`config.mk`:
```
export PLATFORM = ihp-sg13g2
export DESIGN_NAME = multi_cycle_controller
export DESIGN_NICKNAME = d
export VERILOG_FILES = /design/src/rtl/mc_ctrl_pkg.sv /design/src/rtl/mc_instr_decode.sv /design/src/rtl/multi_cycle_controller.sv
export SDC_FILE = /design/constraint.sdc
export NUM_CORES = 1
export LEC_CHECK = 0
export BUFFER_PORTS_ARGS = -buffer_cell sg13g2_buf_2
export CAP_MARGIN = 10
export CORE_MARGIN = 20
export CORE_UTILIZATION = 45
export CTS_CLUSTER_DIAMETER = 150
export DETAILED_ROUTE_END_ITERATION = 6
export PLACE_DENSITY = 0.76
export SYNTH_ARGS = -nofsm -noshare
export SYNTH_HDL_FRONTEND = slang
export SYNTH_SLANG_ARGS = --single-unit
export TNS_END_PERCENT = 1
```
`constraint.sdc`:
```
create_clock -name clk -period 1.1 [get_ports clk]
set_input_delay 0.22 -clock clk [delete_from_list [all_inputs] [get_ports clk]]
set_output_delay 0.22 -clock clk [all_outputs]
set_load 0.01 [all_outputs]
```
`src/rtl/mc_ctrl_pkg.sv`:
```
// Shared encodings for the multi-cycle MIPS controller: states, instruction
// classes, ALU operation codes, datapath select values and opcode/funct fields.
`default_nettype none

package mc_ctrl_pkg;

  typedef enum logic [3:0] {
    S_FETCH     = 4'd0,
    S_DECODE    = 4'd1,
    S_MEM_ADDR  = 4'd2,
    S_MEM_READ  = 4'd3,
    S_MEM_WB    = 4'd4,
    S_MEM_WRITE = 4'd5,
    S_EXEC      = 4'd6,
    S_ALU_WB    = 4'd7,
    S_BRANCH    = 4'd8,
    S_JUMP      = 4'd9,
    S_JREG      = 4'd10
  } state_t;

  typedef enum logic [2:0] {
    CLS_MEM_LOAD  = 3'd0,
    CLS_MEM_STORE = 3'd1,
    CLS_ALU_R     = 3'd2,
    CLS_ALU_I     = 3'd3,
    CLS_BRANCH    = 3'd4,
    CLS_JUMP      = 3'd5,
    CLS_JREG      = 3'd6,
    CLS_ILLEGAL   = 3'd7
  } instr_class_t;

  localparam logic [3:0] ALU_ADD  = 4'b0000;
  localparam logic [3:0] ALU_SUB  = 4'b0001;
  localparam logic [3:0] ALU_AND  = 4'b0010;
  localparam logic [3:0] ALU_OR   = 4'b0011;
  localparam logic [3:0] ALU_XOR  = 4'b0100;
  localparam logic [3:0] ALU_NOR  = 4'b0101;
  localparam logic [3:0] ALU_SLT  = 4'b0110;
  localparam logic [3:0] ALU_SLTU = 4'b0111;
  localparam logic [3:0] ALU_ADDU = 4'b1000;
  localparam logic [3:0] ALU_SUBU = 4'b1001;
  localparam logic [3:0] ALU_SLL  = 4'b1010;
  localparam logic [3:0] ALU_LUI  = 4'b1011;
  localparam logic [3:0] ALU_SRL  = 4'b1100;
  localparam logic [3:0] ALU_SRA  = 4'b1101;

  localparam logic [1:0] PC_SRC_ALU    = 2'b00;
  localparam logic [1:0] PC_SRC_ALUOUT = 2'b01;
  localparam logic [1:0] PC_SRC_JUMP   = 2'b10;
  localparam logic [1:0] PC_SRC_A      = 2'b11;

  localparam logic [1:0] SRC_A_PC    = 2'b00;
  localparam logic [1:0] SRC_A_REG   = 2'b01;
  localparam logic [1:0] SRC_A_SHAMT = 2'b10;

  localparam logic [1:0] SRC_B_REG    = 2'b00;
  localparam logic [1:0] SRC_B_FOUR   = 2'b01;
  localparam logic [1:0] SRC_B_IMM    = 2'b10;
  localparam logic [1:0] SRC_B_BR_OFS = 2'b11;

  localparam logic [1:0] DST_RD  = 2'b00;
  localparam logic [1:0] DST_RT  = 2'b01;
  localparam logic [1:0] DST_R31 = 2'b10;

  localparam logic [1:0] WB_ALUOUT = 2'b00;
  localparam logic [1:0] WB_MDR    = 2'b01;
  localparam logic [1:0] WB_PC     = 2'b10;

  localparam logic [1:0] SIZE_WORD = 2'b00;
  localparam logic [1:0] SIZE_HALF = 2'b10;
  localparam logic [1:0] SIZE_BYTE = 2'b11;

  localparam logic [5:0] OP_RTYPE = 6'h00;
  localparam logic [5:0] OP_J     = 6'h02;
  localparam logic [5:0] OP_JAL   = 6'h03;
  localparam logic [5:0] OP_BEQ   = 6'h04;
  localparam logic [5:0] OP_BNE   = 6'h05;
  localparam logic [5:0] OP_ADDI  = 6'h08;
  localparam logic [5:0] OP_SLTI  = 6'h0A;
  localparam logic [5:0] OP_ANDI  = 6'h0C;
  localparam logic [5:0] OP_ORI   = 6'h0D;
  localparam logic [5:0] OP_LUI   = 6'h0F;
  localparam logic [5:0] OP_LB    = 6'h20;
  localparam logic [5:0] OP_LH    = 6'h21;
  localparam logic [5:0] OP_LW    = 6'h23;
  localparam logic [5:0] OP_LHU   = 6'h25;
  localparam logic [5:0] OP_SB    = 6'h28;
  localparam logic [5:0] OP_SH    = 6'h29;
  localparam logic [5:0] OP_SW    = 6'h2B;

  localparam logic [5:0] FN_SLL  = 6'h00;
  localparam logic [5:0] FN_SRL  = 6'h02;
  localparam logic [5:0] FN_SRA  = 6'h03;
  localparam logic [5:0] FN_SLLV = 6'h04;
  localparam logic [5:0] FN_SRLV = 6'h06;
  localparam logic [5:0] FN_SRAV = 6'h07;
  localparam logic [5:0] FN_JR   = 6'h08;
  localparam logic [5:0] FN_JALR = 6'h09;
  localparam logic [5:0] FN_ADD  = 6'h20;
  localparam logic [5:0] FN_ADDU = 6'h21;
  localparam logic [5:0] FN_SUB  = 6'h22;
  localparam logic [5:0] FN_SUBU = 6'h23;
  localparam logic [5:0] FN_AND  = 6'h24;
  localparam logic [5:0] FN_OR   = 6'h25;
  localparam logic [5:0] FN_XOR  = 6'h26;
  localparam logic [5:0] FN_NOR  = 6'h27;
  localparam logic [5:0] FN_SLT  = 6'h2A;
  localparam logic [5:0] FN_SLTU = 6'h2B;

endpackage

`default_nettype wire

```
`src/rtl/mc_instr_decode.sv`:
```
// Combinational opcode/funct decoder: instruction class plus the per-instruction
// ALU operation, immediate extension, shift, memory size/sign and link flags.
`default_nettype none

module mc_instr_decode
  import mc_ctrl_pkg::*;
(
  input  logic [5:0] opcode,
  input  logic [5:0] funct,
  output logic [2:0] iclass,
  output logic [3:0] alu_op,
  output logic       ext_sign,
  output logic       shift_imm,
  output logic [1:0] mem_byte,
  output logic       mem_sign,
  output logic       link
);

  always_comb begin
    iclass    = CLS_ILLEGAL;
    alu_op    = ALU_ADD;
    ext_sign  = 1'b0;
    shift_imm = 1'b0;
    mem_byte  = SIZE_WORD;
    mem_sign  = 1'b0;
    link      = 1'b0;
    case (opcode)
      OP_RTYPE: begin
        iclass = CLS_ALU_R;
        case (funct)
          FN_SLL:  begin alu_op = ALU_SLL; shift_imm = 1'b1; end
          FN_SRL:  begin alu_op = ALU_SRL; shift_imm = 1'b1; end
          FN_SRA:  begin alu_op = ALU_SRA; shift_imm = 1'b1; end
          FN_SLLV: alu_op = ALU_SLL;
          FN_SRLV: alu_op = ALU_SRL;
          FN_SRAV: alu_op = ALU_SRA;
          FN_JR:   iclass = CLS_JREG;
          FN_JALR: begin iclass = CLS_JREG; link = 1'b1; end
          FN_ADD:  alu_op = ALU_ADD;
          FN_ADDU: alu_op = ALU_ADDU;
          FN_SUB:  alu_op = ALU_SUB;
          FN_SUBU: alu_op = ALU_SUBU;
          FN_AND:  alu_op = ALU_AND;
          FN_OR:   alu_op = ALU_OR;
          FN_XOR:  alu_op = ALU_XOR;
          FN_NOR:  alu_op = ALU_NOR;
          FN_SLT:  alu_op = ALU_SLT;
          FN_SLTU: alu_op = ALU_SLTU;
          default: iclass = CLS_ILLEGAL;
        endcase
      end
      OP_J:    iclass = CLS_JUMP;
      OP_JAL:  begin iclass = CLS_JUMP; link = 1'b1; end
      OP_BEQ,
      OP_BNE:  begin iclass = CLS_BRANCH; alu_op = ALU_SUB; end
      OP_ADDI: begin iclass = CLS_ALU_I; alu_op = ALU_ADD; ext_sign = 1'b1; end
      OP_SLTI: begin iclass = CLS_ALU_I; alu_op = ALU_SLT; ext_sign = 1'b1; end
      OP_ANDI: begin iclass = CLS_ALU_I; alu_op = ALU_AND; end
      OP_ORI:  begin iclass = CLS_ALU_I; alu_op = ALU_OR;  end
      OP_LUI:  begin iclass = CLS_ALU_I; alu_op = ALU_LUI; end
      OP_LB:   begin iclass = CLS_MEM_LOAD; mem_byte = SIZE_BYTE; mem_sign = 1'b1; end
      OP_LH:   begin iclass = CLS_MEM_LOAD; mem_byte = SIZE_HALF; mem_sign = 1'b1; end
      OP_LHU:  begin iclass = CLS_MEM_LOAD; mem_byte = SIZE_HALF; end
      OP_LW:   begin iclass = CLS_MEM_LOAD; mem_byte = SIZE_WORD; mem_sign = 1'b1; end
      OP_SB:   begin iclass = CLS_MEM_STORE; mem_byte = SIZE_BYTE; end
      OP_SH:   begin iclass = CLS_MEM_STORE; mem_byte = SIZE_HALF; end
      OP_SW:   begin iclass = CLS_MEM_STORE; mem_byte = SIZE_WORD; end
      default: iclass = CLS_ILLEGAL;
    endcase
  end

endmodule

`default_nettype wire

```
`src/rtl/multi_cycle_controller.sv`:
```
// Moore sequencer for the multi-cycle MIPS datapath: state register, next-state
// logic and per-state control decode, with a req/ready memory handshake.
`default_nettype none

module multi_cycle_controller
  import mc_ctrl_pkg::*;
(
  input  logic       clk,
  input  logic       rst,
  input  logic [5:0] opcode,
  input  logic [5:0] funct,
  input  logic       zero,
  input  logic       mem_ready,
  output logic       mem_req,
  output logic       mem_we,
  output logic       i_or_d,
  output logic [1:0] mem_byte,
  output logic       mem_sign,
  output logic       ir_write,
  output logic       pc_write,
  output logic [1:0] pc_source,
  output logic [1:0] alu_src_a,
  output logic [1:0] alu_src_b,
  output logic       ext_sign,
  output logic [3:0] alu_op,
  output logic       reg_write,
  output logic [1:0] reg_dst,
  output logic [1:0] to_reg,
  output logic       retire,
  output logic       illegal,
  output logic [3:0] state
);

  state_t     state_r;
  state_t     state_nxt;
  logic [2:0] dec_class;
  logic [3:0] dec_alu_op;
  logic       dec_ext_sign;
  logic       dec_shift_imm;
  logic [1:0] dec_mem_byte;
  logic       dec_mem_sign;
  logic       dec_link;

  mc_instr_decode u_decode (
    .opcode    (opcode),
    .funct     (funct),
    .iclass    (dec_class),
    .alu_op    (dec_alu_op),
    .ext_sign  (dec_ext_sign),
    .shift_imm (dec_shift_imm),
    .mem_byte  (dec_mem_byte),
    .mem_sign  (dec_mem_sign),
    .link      (dec_link)
  );

  always_ff @(posedge clk) begin
    if (rst) state_r <= S_FETCH;
    else     state_r <= state_nxt;
  end

  always_comb begin
    state_nxt = state_r;
    case (state_r)
      S_FETCH:  if (mem_ready) state_nxt = S_DECODE;
      S_DECODE: begin
        case (dec_class)
          CLS_MEM_LOAD, CLS_MEM_STORE: state_nxt = S_MEM_ADDR;
          CLS_ALU_R, CLS_ALU_I:        state_nxt = S_EXEC;
          CLS_BRANCH:                  state_nxt = S_BRANCH;
          CLS_JUMP:                    state_nxt = S_JUMP;
          CLS_JREG:                    state_nxt = S_JREG;
          default:                     state_nxt = S_FETCH;
        endcase
      end
      S_MEM_ADDR:  state_nxt = (dec_class == CLS_MEM_LOAD) ? S_MEM_READ : S_MEM_WRITE;
      S_MEM_READ:  if (mem_ready) state_nxt = S_MEM_WB;
      S_MEM_WRITE: if (mem_ready) state_nxt = S_FETCH;
      S_EXEC:      state_nxt = S_ALU_WB;
      default:     state_nxt = S_FETCH;
    endcase
  end

  // Outputs are forced low while rst is high so an abandoned access never completes.
  always_comb begin
    mem_req   = 1'b0;
    mem_we    = 1'b0;
    i_or_d    = 1'b0;
    mem_byte  = SIZE_WORD;
    mem_sign  = 1'b0;
    ir_write  = 1'b0;
    pc_write  = 1'b0;
    pc_source = PC_SRC_ALU;
    alu_src_a = SRC_A_PC;
    alu_src_b = SRC_B_REG;
    ext_sign  = 1'b0;
    alu_op    = ALU_ADD;
    reg_write = 1'b0;
    reg_dst   = DST_RD;
    to_reg    = WB_ALUOUT;
    retire    = 1'b0;
    illegal   = 1'b0;
    if (!rst) begin
      case (state_r)
        S_FETCH: begin
          mem_req   = 1'b1;
          alu_src_b = SRC_B_FOUR;
          ir_write  = mem_ready;
          pc_write  = mem_ready;
        end
        S_DECODE: begin
          alu_src_b = SRC_B_BR_OFS;
          if (dec_class == CLS_ILLEGAL) begin
            illegal = 1'b1;
            retire  = 1'b1;
          end
        end
        S_MEM_ADDR: begin
          alu_src_a = SRC_A_REG;
          alu_src_b = SRC_B_IMM;
          ext_sign  = 1'b1;
          mem_byte  = dec_mem_byte;
          mem_sign  = dec_mem_sign;
        end
        S_MEM_READ: begin
          mem_req  = 1'b1;
          i_or_d   = 1'b1;
          mem_byte = dec_mem_byte;
          mem_sign = dec_mem_sign;
        end
        S_MEM_WB: begin
          reg_write = 1'b1;
          reg_dst   = DST_RT;
          to_reg    = WB_MDR;
          retire    = 1'b1;
          mem_byte  = dec_mem_byte;
          mem_sign  = dec_mem_sign;
        end
        S_MEM_WRITE: begin
          mem_req  = 1'b1;
          mem_we   = 1'b1;
          i_or_d   = 1'b1;
          mem_byte = dec_mem_byte;
          mem_sign = dec_mem_sign;
          retire   = mem_ready;
        end
        S_EXEC: begin
          alu_src_a = dec_shift_imm ? SRC_A_SHAMT : SRC_A_REG;
          alu_src_b = (dec_class == CLS_ALU_R) ? SRC_B_REG : SRC_B_IMM;
          ext_sign  = dec_ext_sign;
          alu_op    = dec_alu_op;
        end
        S_ALU_WB: begin
          reg_write = 1'b1;
          reg_dst   = (dec_class == CLS_ALU_R) ? DST_RD : DST_RT;
          to_reg    = WB_ALUOUT;
          retire    = 1'b1;
        end
        S_BRANCH: begin
          alu_src_a = SRC_A_REG;
          alu_src_b = SRC_B_REG;
          alu_op    = ALU_SUB;
          pc_source = PC_SRC_ALUOUT;
          pc_write  = (opcode == OP_BNE) ? ~zero : zero;
          retire    = 1'b1;
        end
        S_JUMP: begin
          pc_write  = 1'b1;
          pc_source = PC_SRC_JUMP;
          retire    = 1'b1;
          if (dec_link) begin
            reg_write = 1'b1;
            reg_dst   = DST_R31;
            to_reg    = WB_PC;
          end
        end
        S_JREG: begin
          pc_write  = 1'b1;
          pc_source = PC_SRC_A;
          retire    = 1'b1;
          if (dec_link) begin
            reg_write = 1'b1;
            reg_dst   = DST_RD;
            to_reg    = WB_PC;
          end
        end
        default: ;
      endcase
    end
  end

  assign state = rst ? 4'd0 : state_r;

endmodule

`default_nettype wire

```
==> results of run 1 <==
==> cell families after synthesis <==
group                  synth area share
flip-flops                       0.0989
buffers and inverters            0.0824
AO/OA/AOI/OAI                     0.219
AND/OR/NAND/NOR                   0.550
other                           0.00366
XOR/XNOR                         0.0366
multiplexers                    0.00916
==> layout make-up <==
type                    instances  area share
multi-input cells             167       0.519
repair buffers                140       0.383
inverters                      12      0.0205
flip-flops and latches          4      0.0604
tie cells                       4     0.00863
clock buffers                   3     0.00809
==> report_power, final <==
| part | total, mW | switching [mW] | internal [mW] |
|---|---|---|---|
| clock network | 0.0980 | 0.0446 | 0.0534 |
| logic | 0.322 | 0.164 | 0.157 |
| registers | 0.208 | 0.00429 | 0.204 |
==> cell usage in the layout, fill, tap and decap left out, types with 5 or more instances in the layout <==
cell type / netlist / layout
a21oi_1: 14 / 12
nor2_1: 26 / 20
nand2b_1: 5 / 5
nand3_1: 11 / 11
inv_1: 11 / 10
buf_8: 0 / 9
buf_1: 7 / 73
nor2_2: 0 / 6
nor4_2: 2 / 6
nor2b_2: 0 / 5
o21ai_1: 19 / 19
nand4_1: 5 / 5
nor3_2: 2 / 6
buf_2: 5 / 57
a22oi_1: 5 / 5
and2_1: 6 / 5
nand2_1: 15 / 13
nor2b_1: 17 / 12
==> tightest hold or removal path, cell delays in order <==
cell,delay (ps)
buf_2,90
nor2_1,60
o21ai_1,90
o21ai_1,60
==> through the flow <==
stage | power (mW) | setup TNS [ps] | utilization | instance area [sq um]
finish | 0.628 | -2160 | 0.846 | 3370
global route | 0.666 | -3520 | 0.846 | 3370
CTS | 0.595 | -2340 | 0.805 | 3200
detailed placement | 0.481 | -2750 | 0.761 | 3030
global placement | 0.476 | -2240 | 0.761 | 3030
floorplan | 0.343 | -152 | - | 2000
==> path summary, 6_finish.rpt <==
| path | endpoint | startpoint | depth (start not counted) | slack, ps |
|---|---|---|---|---|
| worst max-delay path | retire | opcode[4] | 7 | -190 |
| worst min-delay path | state_r[1] | mem_ready | 4 | 420 |
| worst max register to register | state_r[2] | state_r[3] | 6 | 60 |
| worst min register to register | state_r[0] | state_r[0] | 4 | 480 |
==> cells in the mapped netlist (2+ instances only) <==
| cell type | n |
|---|---|
| a21o_1 | 4 |
| a21oi_1 | 14 |
| a221oi_1 | 2 |
| a22oi_1 | 5 |
| and2_1 | 6 |
| and3_1 | 3 |
| buf_1 | 7 |
| buf_2 | 5 |
| dfrbpq_1 | 4 |
| inv_1 | 11 |
| nand2_1 | 15 |
| nand2b_1 | 5 |
| nand3_1 | 11 |
| nand3b_1 | 4 |
| nand4_1 | 5 |
| nor2_1 | 26 |
| nor2b_1 | 17 |
| nor3_1 | 8 |
| nor3_2 | 2 |
| nor4_1 | 7 |
| nor4_2 | 2 |
| o21ai_1 | 19 |
| or2_1 | 3 |
| xnor2_1 | 4 |
==> metal layers <==
layer	track usage	vias to the layer above	part of all wire
Metal1	-	950	-
Metal2	0.237	854	0.52
Metal3	0.116	111	0.40
Metal4	0.00308	0	0.085
Metal5	0	-	0
==> timing repair <==
item | 4_1_cts | 5_1_grt
setup endpoints to repair | 24 | 25
endpoints found under the hold margin | 0 | 0
hold buffers | 0 | 0
resized for setup | 23 | 27
pin swaps | 7 | 11
setup buffers | 2 | 3
==> reports/qor.txt, run 1 <==
Max VDD drop: 1.66 mV
CTS H-tree depth: 1
Worst setup EP type: output port
Largest regs: state_r (4)
final worst hold slack: 416 ps
CP Buf/Inv Count: 2
Clock Tree Root: buf_2
First-pass DRT Iterations: 4
#FFs+latches synth: 4
WL/cell: 22.0 um
Mean Syn Cell Area: 10.1 sq um
Filler cells: 173
I/O Buffers: 45
synth-to-layout area growth: 69.9%
post-synthesis sequential area ratio: 0.0989
CP top delay family: simple AND/OR/NAND/NOR gates
max-slew violations: 0
PwrDens: 187 nW/um^2
Mapped Area: 1980 sq um
via count: 1,915
status: complete, but fails checks
Setup Crit Path Kind: in -> out
Fmax: 775 MHz
total gr overflow: 0
CTS buffer count: 3
fin cells: 330
Tap Cells: 0
Top FF cell, synth: dfrbpq_1
final cycle utilization of the critical path: 1.17
Vias/cell: 5.80
Final ANT Viol Nets: 0
top cell type's share of synthesized area: 0.0989
core region area: 3980 sq um
failing checks: setup timing
pin count of the biggest net entering global routing: 9
number of global-route vias before repair: 1,739
CP Cell Sequence: buf_8 > or4_1 > nand2b_2 > a221oi_1 > nor3_2 > a21o_1 > buf_2
WL Metal3: 2.87 mm
worst path required time: 880 ps
largest cells by area after synthesis: dfrbpq_1, nor2_1, o21ai_1, nor2b_1, a21oi_1
Tmin final: 1290 ps
layout cell share with drive strength beyond 1: 0.318
Max Root-Sink Buffers: 2
Yosys top cell by area: dfrbpq_1
Fin Clk Skew: 0.263 ps
antenna fix cells: 0
Final Setup Violations: 20
post-detail-place hpwl: 5.52 mm
Distinct cells, synth: 31
Slew HR: 0.927
Synthesis Warnings: 1
worst-margin pin slew: 182 ps
# rows: 16
die width: 106 um
first-pass GRT wire length: 10.7 mm
DRT Wirelength: 7.26 mm
DRT Metal2 WL: 3.77 mm
RSZ-0062 raised after global routing: yes
die area: 11,300 sq um
drc violations: 0
initial antenna violation count: 0
max cap viols: 0
Metal4 WL: 617 um
register area: 203 sq um
Hold WC Path Type: in -> reg
slowest stage delay, CP: 220 ps
final setup margin: -191 ps
Synth Instances: 196
starting density of the core: 0.498
startpoint type of the worst setup path: primary input
Max stage delay cell, worst path: or4_1
io pins: 46
number of flip-flops under the largest register name: 4
Critical Path AT: 1070 ps
gr usage total: 0.0849
Inst Count DP: 322
area occupied by multi-input gates: 1750 sq um
largest reg by FF count: state_r
P_leak: 64.3 nW
worst skew pair latency: 140 ps
GP Congestion: 0.531
largest fanout on the critical path: 3
Iteration-0 DRC Markers: 178
pins over their fanout limit: 0
Clk pin slew, worst setup/hold paths: 30 ps
Die Y-Extent: 106 um
Place WS: -215 ps
Final #Nets: 348
# clock sinks: 4
CTS tree: done
final hold violations: 0
Power figures use the tool's default switching activity.
==> inputs of run 2 (changes only) <==
- CORE_MARGIN: 20 -> not set
- CTS_BUF_LIST: not set -> sg13g2_buf_8
==> reports/qor.txt, run 2 (synthesized netlist as in run 1, its figures left out) <==
status: complete, but fails checks (unchanged)
failing checks: setup timing (unchanged)
Fin Clk Skew: 0.0480 ps (was 0.263 ps)
register area: 201 sq um (was 203 sq um)
clock power share: 0.314 (was 0.156)
# rows: 17 (was 16)
layout cell share with drive strength beyond 1: 0.308 (was 0.318)
max-slew violations: 0 (unchanged)
Worst setup EP type: output port (unchanged)
drc violations: 0 (unchanged)
RSZ-0062 raised after global routing: yes (unchanged)
die width: 101 um (was 106 um)
hold wc startpoint: rst (was mem_ready)
most used cell, CP: buf_2
CP Cell Sequence: buf_2 > buf_1 > nor2_1 > a22oi_1 > a21oi_2 > nor3_2 > a21o_1 > buf_2 (was buf_8 > or4_1 > nand2b_2 > a221oi_1 > nor3_2 > a21o_1 > buf_2)
worst path required time: 880 ps (about the same)
via count: 1,900 (was 1,915)
Final ANT Viol Nets: 0 (unchanged)
top sig layer: Metal4 (unchanged)
Tmin final: 1320 ps (was 1290 ps)
Max stage delay cell, worst path: buf_1 (was or4_1)
hold path depth: 4 (unchanged)
Max Root-Sink Buffers: 2 (unchanged)
Place WS: -236 ps (was -215 ps)
post-detail-place hpwl: 5.55 mm (was 5.52 mm)
Iteration-0 DRC Markers: 168 (was 178)
largest reg by FF count: state_r (unchanged)
pin count of the biggest net entering global routing: 9 (unchanged)
first-pass GRT wire length: 11.0 mm (was 10.7 mm)
I/O Buffers: 45 (unchanged)
Max VDD drop: 1.64 mV (was 1.66 mV)
final worst hold slack: 423 ps (was 416 ps)
worst skew pair latency: 120 ps (was 140 ps)
worst-margin pin slew: 192 ps (was 182 ps)
final hold violations: 0 (unchanged)
final cycle utilization of the critical path: 1.20 (was 1.17)
Tap Cells: 0 (unchanged)
final setup margin: -225 ps (was -191 ps)
Clock Tree Root: buf_8 (was buf_2)
Inst Count DP: 321 (was 322)
synth-to-layout area growth: 73.6% (was 69.9%)
power share of the sequential group: 0.264 (was 0.332)
r2r worst-path depth: 6 (unchanged)
Critical Path AT: 1100 ps (was 1070 ps)
fin cells: 328 (was 330)
Placed Area: 3030 sq um (about the same)
Largest regs: state_r (4) (unchanged)
First-pass DRT Iterations: 4 (unchanged)
Setup Crit Path Kind: in -> out (unchanged)
GP Congestion: 0.541 (was 0.531)
R2R Setup Slk: 150 ps (was 60 ps)
Hold-fix buffers, CTS: 0 (unchanged)
number of flip-flops under the largest register name: 4 (unchanged)
Slew HR: 0.924 (was 0.927)
Fmax: 755 MHz (was 775 MHz)
pins over their fanout limit: 0 (unchanged)
core region area: 4230 sq um (was 3980 sq um)
CTS buffer count: 3 (unchanged)
area occupied by multi-input gates: 1730 sq um (was 1750 sq um)
Final Cell Area: 3440 sq um (was 3370 sq um)
CTS H-tree depth: 1 (unchanged)
Metal4 WL: 719 um (was 617 um)
Total Neg Setup Slack: -2090 ps (was -2160 ps)
startpoint type of the worst setup path: primary input (unchanged)
most frequent cells in the layout: buf_1, buf_2, nor2_1, o21ai_1, nand2_1 (unchanged)
Filler cells: 210 (was 173)
io pins: 46 (unchanged)
max cap viols: 0 (unchanged)
Final Setup Violations: 18 (was 20)
overall power consumption: 0.790 mW (was 0.628 mW)
commonest non-fill, non-tap cell in the layout: buf_1 (unchanged)
# clock sinks: 4 (unchanged)
PwrDens: 230 nW/um^2 (was 187 nW/um^2)
WL Metal3: 2.93 mm (was 2.87 mm)
largest fanout on the critical path: 7 (was 3)
Die Y-Extent: 101 um (was 106 um)
gr usage total: 0.0916 (was 0.0849)
Worst R2R End: state_r[2] (unchanged)
CP Buf/Inv Count: 3 (was 2)
starting density of the core: 0.469 (was 0.498)
initial antenna violation count: 0 (unchanged)
reg-to-reg startpoint: state_r[2] (was state_r[3])
Internal: 0.572 mW (was 0.415 mW)
combinational fraction of design power: 0.422 (was 0.512)
antenna fix cells: 0 (unchanged)
P_leak: 73.6 nW (was 64.3 nW)
Worst Hold End: state_r[0] (was state_r[1])
CP top delay family: compound AO/OA/AOI/OAI gates (was simple AND/OR/NAND/NOR gates)
slowest stage delay, CP: 140 ps (was 220 ps)
post-layout util: 0.814 (was 0.846)
DRT Metal2 WL: 3.39 mm (was 3.77 mm)
number of global-route vias before repair: 1,854 (was 1,739)
Sw Pwr: 0.218 mW (was 0.213 mW)
Hold WC Path Type: in -> reg (unchanged)
WL/cell: 21.5 um (was 22.0 um)
DRT Wirelength: 7.04 mm (was 7.26 mm)
Vias/cell: 5.79 (was 5.80)
CTS tree: done (unchanged)
Clk pin slew, worst setup/hold paths: 20 ps (was 30 ps)
Final #Nets: 346 (was 348)
total gr overflow: 0 (unchanged)
Sw Ratio: 0.276 (was 0.340)
die area: 10,300 sq um (was 11,300 sq um)
-- run 2: cell count changes in the layout (fill, tap and decap cells not counted), moves of 2 or more --
cell,delta
nor3_2,-3
nor2_1,+2
nor2b_1,-2
nor2_2,-2
buf_4,-2
buf_16,+2
buf_8,+3
nor2b_2,+2
buf_2,-4
nor3_1,+3
-- run 2: area by class of cell --
cell class | count | area share
clock buffers | 3 | 0.0206
inverters | 12 | 0.0206
multi-input cells | 167 | 0.504
flip-flops and latches | 4 | 0.0585
tie cells | 4 | 0.00844
repair buffers | 138 | 0.388
-- run 2: worst max path at each step --
stage / endpoint / depth (start not counted) / from
2_1_floorplan: retire / 5 / opcode[4]
3_3_place_gp: alu_op[0] / 8 / opcode[0]
3_5_place_dp: pc_write / 8 / opcode[4]
4_1_cts: retire / 7 / opcode[2]
5_1_grt: retire / 8 / opcode[3]
6_report: retire / 8 / opcode[3]
-- run 2: tightest hold or removal path: stages --
cell,delay [ps]
buf_2,60
or2_1,80
buf_1,90
nor2_1,50
-- run 2: power by group through the flow --
stage | logic [mW] | clock network, mW | registers (mW)
2_1_floorplan | 0.137 | 0 | 0.205
3_3_place_gp | 0.267 | 0 | 0.207
3_5_place_dp | 0.274 | 0 | 0.207
4_1_cts | 0.295 | 0.252 | 0.206
5_1_grt | 0.363 | 0.265 | 0.209
6_report | 0.333 | 0.248 | 0.209
-- run 2: repair_timing --
| item | in CTS | in global routing |
|---|---|---|
| setup buffers | 2 | 2 |
| pin swaps | 11 | 13 |
| resized for setup | 18 | 27 |
| endpoints found under the setup margin | 24 | 25 |
-- run 2: layer usage --
metal   GRT usage  vias up
Metal1          -      947
Metal2      0.237      837
Metal3      0.133      116
Metal4     0.0132        0
Metal5          0        -
==> inputs of run 3 (changes only) <==
- ABC_AREA: not set -> 1
- CORE_AREA: not set -> 18 18 81 84
- CORE_UTILIZATION: 45 -> not set
- DIE_AREA: not set -> 0 0 99 102
- PLACE_DENSITY: 0.76 -> 0.73
- clock period: 1.1 -> 1.3 ns (I/O delays scaled with it)
==> reports/qor.txt, run 3 <==
Clk pin slew, worst setup/hold paths: 20 ps (about the same)
Max Root-Sink Buffers: 2 (unchanged)
largest reg by FF count: state_r (unchanged)
largest cells by area after synthesis: nand2_1, nor2_1, dfrbpq_1, nand3_1, inv_1 (was dfrbpq_1, nor2_1, o21ai_1, nor2b_1, a21oi_1)
register area: 196 sq um (was 201 sq um)
I/O Buffers: 45 (unchanged)
most used cell, CP: nand3_1 (was buf_2)
first-pass GRT wire length: 10.1 mm (was 11.0 mm)
Yosys top cell by area: nand2_1 (was dfrbpq_1)
First-pass DRT Iterations: 4 (unchanged)
Mapped Area: 1710 sq um (was 1980 sq um)
WL/cell: 21.3 um (was 21.5 um)
count leader, synth: nand2_1 (was nor2_1)
number of global-route vias before repair: 1,679 (was 1,854)
final cycle utilization of the critical path: 1.09
RSZ-0062 raised after global routing: yes (unchanged)
Final Setup Violations: 17 (was 18)
CP top delay family: simple AND/OR/NAND/NOR gates (was compound AO/OA/AOI/OAI gates)
worst-margin pin slew: 245 ps (was 192 ps)
layout cell share with drive strength beyond 1: 0.354 (was 0.308)
WL Metal3: 2.66 mm (was 2.93 mm)
top cells by count, synth: nand2_1, nor2_1, inv_1, nand3_1, a21oi_1 (was nor2_1, o21ai_1, nor2b_1, nand2_1, a21oi_1)
PwrDens: 217 nW/um^2 (was 230 nW/um^2)
P_leak: 80.7 nW (was 73.6 nW)
largest fanout on the critical path: 4 (was 7)
Worst setup EP type: output port (unchanged)
drc violations: 0 (unchanged)
post-synthesis sequential area ratio: 0.115 (was 0.0989)
Fmax: 704 MHz
CP Cell Sequence: buf_8 > nor2_2 > nand3_1 > buf_4 > nor2_2 > nand3_1 > buf_1 > nand2_2 > nand3_1 > nand2_1 > buf_2 (was buf_2 > buf_1 > nor2_1 > a22oi_1 > a21oi_2 > nor3_2 > a21o_1 > buf_2)
Slew HR: 0.902 (was 0.924)
Max VDD drop: 3.44 mV (was 1.64 mV)
antenna fix cells: 0 (unchanged)
initial antenna violation count: 0 (unchanged)
core region area: 4010 sq um (was 4230 sq um)
CP Buf/Inv Count: 4 (was 3)
power share of the sequential group: 0.268 (was 0.264)
synth-to-layout area growth: 86.7% (was 73.6%)
Tmin final: 1420 ps
Internal: 0.475 mW (was 0.572 mW)
io pins: 46 (unchanged)
Tap Cells: 0 (unchanged)
CTS H-tree depth: 1 (unchanged)
CTS buffer count: 3 (unchanged)
die width: 99 um (was 101 um)
Synthesis Warnings: 1 (unchanged)
Critical Path AT: 1160 ps (was 1100 ps)
Sw Ratio: 0.313 (was 0.276)
status: complete, but fails checks (unchanged)
max cap viols: 0 (unchanged)
final setup margin: -120 ps (was -225 ps)
max-slew violations: 0 (unchanged)
most frequent cells in the layout: buf_1, buf_2, nand2_1, nor2_1, inv_1 (was buf_1, buf_2, nor2_1, o21ai_1, nand2_1)
commonest non-fill, non-tap cell in the layout: buf_1 (unchanged)
total gr overflow: 0 (unchanged)
startpoint type of the worst setup path: primary input (unchanged)
number of flip-flops under the largest register name: 4 (unchanged)
# clock sinks: 4 (unchanged)
worst skew pair latency: 120 ps (about the same)
clock power share: 0.319 (was 0.314)
final hold violations: 0 (unchanged)
#FFs+latches synth: 4 (unchanged)
post-detail-place hpwl: 4.55 mm (was 5.55 mm)
area occupied by multi-input gates: 1470 sq um (was 1730 sq um)
Setup Crit Path Kind: in -> out (unchanged)
Fin Clk Skew: 3.14 ps (was 0.0480 ps)
CTS tree: done (unchanged)
slowest stage delay, CP: 110 ps (was 140 ps)
Hold-fix buffers, CTS: 0 (unchanged)
pin count of the biggest net entering global routing: 8 (was 9)
top sig layer: Metal5 (was Metal4)
# rows: 17 (unchanged)
Top FF cell, synth: dfrbpq_1 (unchanged)
Metal4 WL: 971 um (was 719 um)
Largest regs: state_r (4) (unchanged)
Sw Pwr: 0.217 mW (was 0.218 mW)
Die Y-Extent: 102 um (was 101 um)
Mean Syn Cell Area: 8.76 sq um (was 10.1 sq um)
Iteration-0 DRC Markers: 185 (was 168)
Distinct cells, synth: 21 (was 31)
Final ANT Viol Nets: 0 (unchanged)
DRT Metal2 WL: 3.35 mm (was 3.39 mm)
Vias/cell: 5.76 (was 5.79)
worst path required time: 1040 ps (was 880 ps)
GP Congestion: 0.497 (was 0.541)
top cell type's share of synthesized area: 0.174 (was 0.0989)
failing checks: setup timing (unchanged)
starting density of the core: 0.426 (was 0.469)
Synth Instances: 195 (was 196)
die area: 10,100 sq um (was 10,300 sq um)
combinational fraction of design power: 0.413 (was 0.422)
gr usage total: 0.0873 (was 0.0916)
pins over their fanout limit: 0 (unchanged)
Final #Nets: 346 (unchanged)
via count: 1,889 (was 1,900)
Place WS: -111 ps (was -236 ps)
Clock Tree Root: buf_8 (unchanged)
DRT Wirelength: 6.98 mm (was 7.04 mm)
overall power consumption: 0.692 mW (was 0.790 mW)
Filler cells: 170 (was 210)
Max stage delay cell, worst path: nand3_1 (was buf_1)
Hold WC Path Type: reg -> reg (was in -> reg)
==> run 3: per-layer routing <==
layer   up-vias  GRT usage
Metal5        -          0
Metal2      842      0.236
Metal4        2    0.00893
Metal3      146      0.117
Metal1      899          -
==> run 3: stage by stage <==
step                      utilization  std cells  hold slack (ps)  setup TNS [ps]  instance area [sq um]
after CTS                       0.757        324              418           -48.4                   3040
after detailed placement        0.643        303              432            -664                   2580
after floorplan                     -        198              374               0                   1730
final                           0.796        328              421            -797                   3190
after global routing            0.796        328              462           -2380                   3190
after global placement          0.643        303              431            -448                   2580
==> run 3: cells by family after synthesis <==
kind of cell	share of synthesized area
other cells	0.00425
buf+inv	0.124
flops	0.115
simple gates	0.603
compound gates	0.154
==> run 3: worst paths after layout <==
| check | to | from | slack (ps) | cells past startpoint |
|---|---|---|---|---|
| setup / recovery | retire | opcode[4] | -120 | 11 |
| hold / removal | state_r[0] | state_r[0] | 420 | 2 |
| setup reg to reg | state_r[0] | state_r[1] | 140 | 8 |
| hold reg to reg | state_r[0] | state_r[0] | 420 | 2 |
==> run 3: repair_timing <==
action,in CTS,in global routing
endpoints found under the setup margin,12,19
setup buffers,18,5
pin swaps,15,13
gates resized for setup,38,29
==> run 3: layout make-up <==
cell class                 count  share of cell area
clock buffer                   3              0.0222
timing repair buffer         129               0.379
sequential                     4              0.0614
inverter                      34              0.0682
tie                            4             0.00910
multi-input combinational    154               0.460
==> run 3: worst min-delay path, stage by stage, from the launching register on <==
cell      delay (ps)
dfrbpq_1         210
inv_2             80
a221oi_1          90
==> run 3: power by group through the flow <==
stage,clock network [mW],logic [mW],registers (mW)
after global routing,0.232,0.312,0.187
after CTS,0.223,0.256,0.185
after detailed placement,0,0.221,0.185
after floorplan,0,0.112,0.183
after global placement,0,0.218,0.185
final,0.220,0.286,0.185
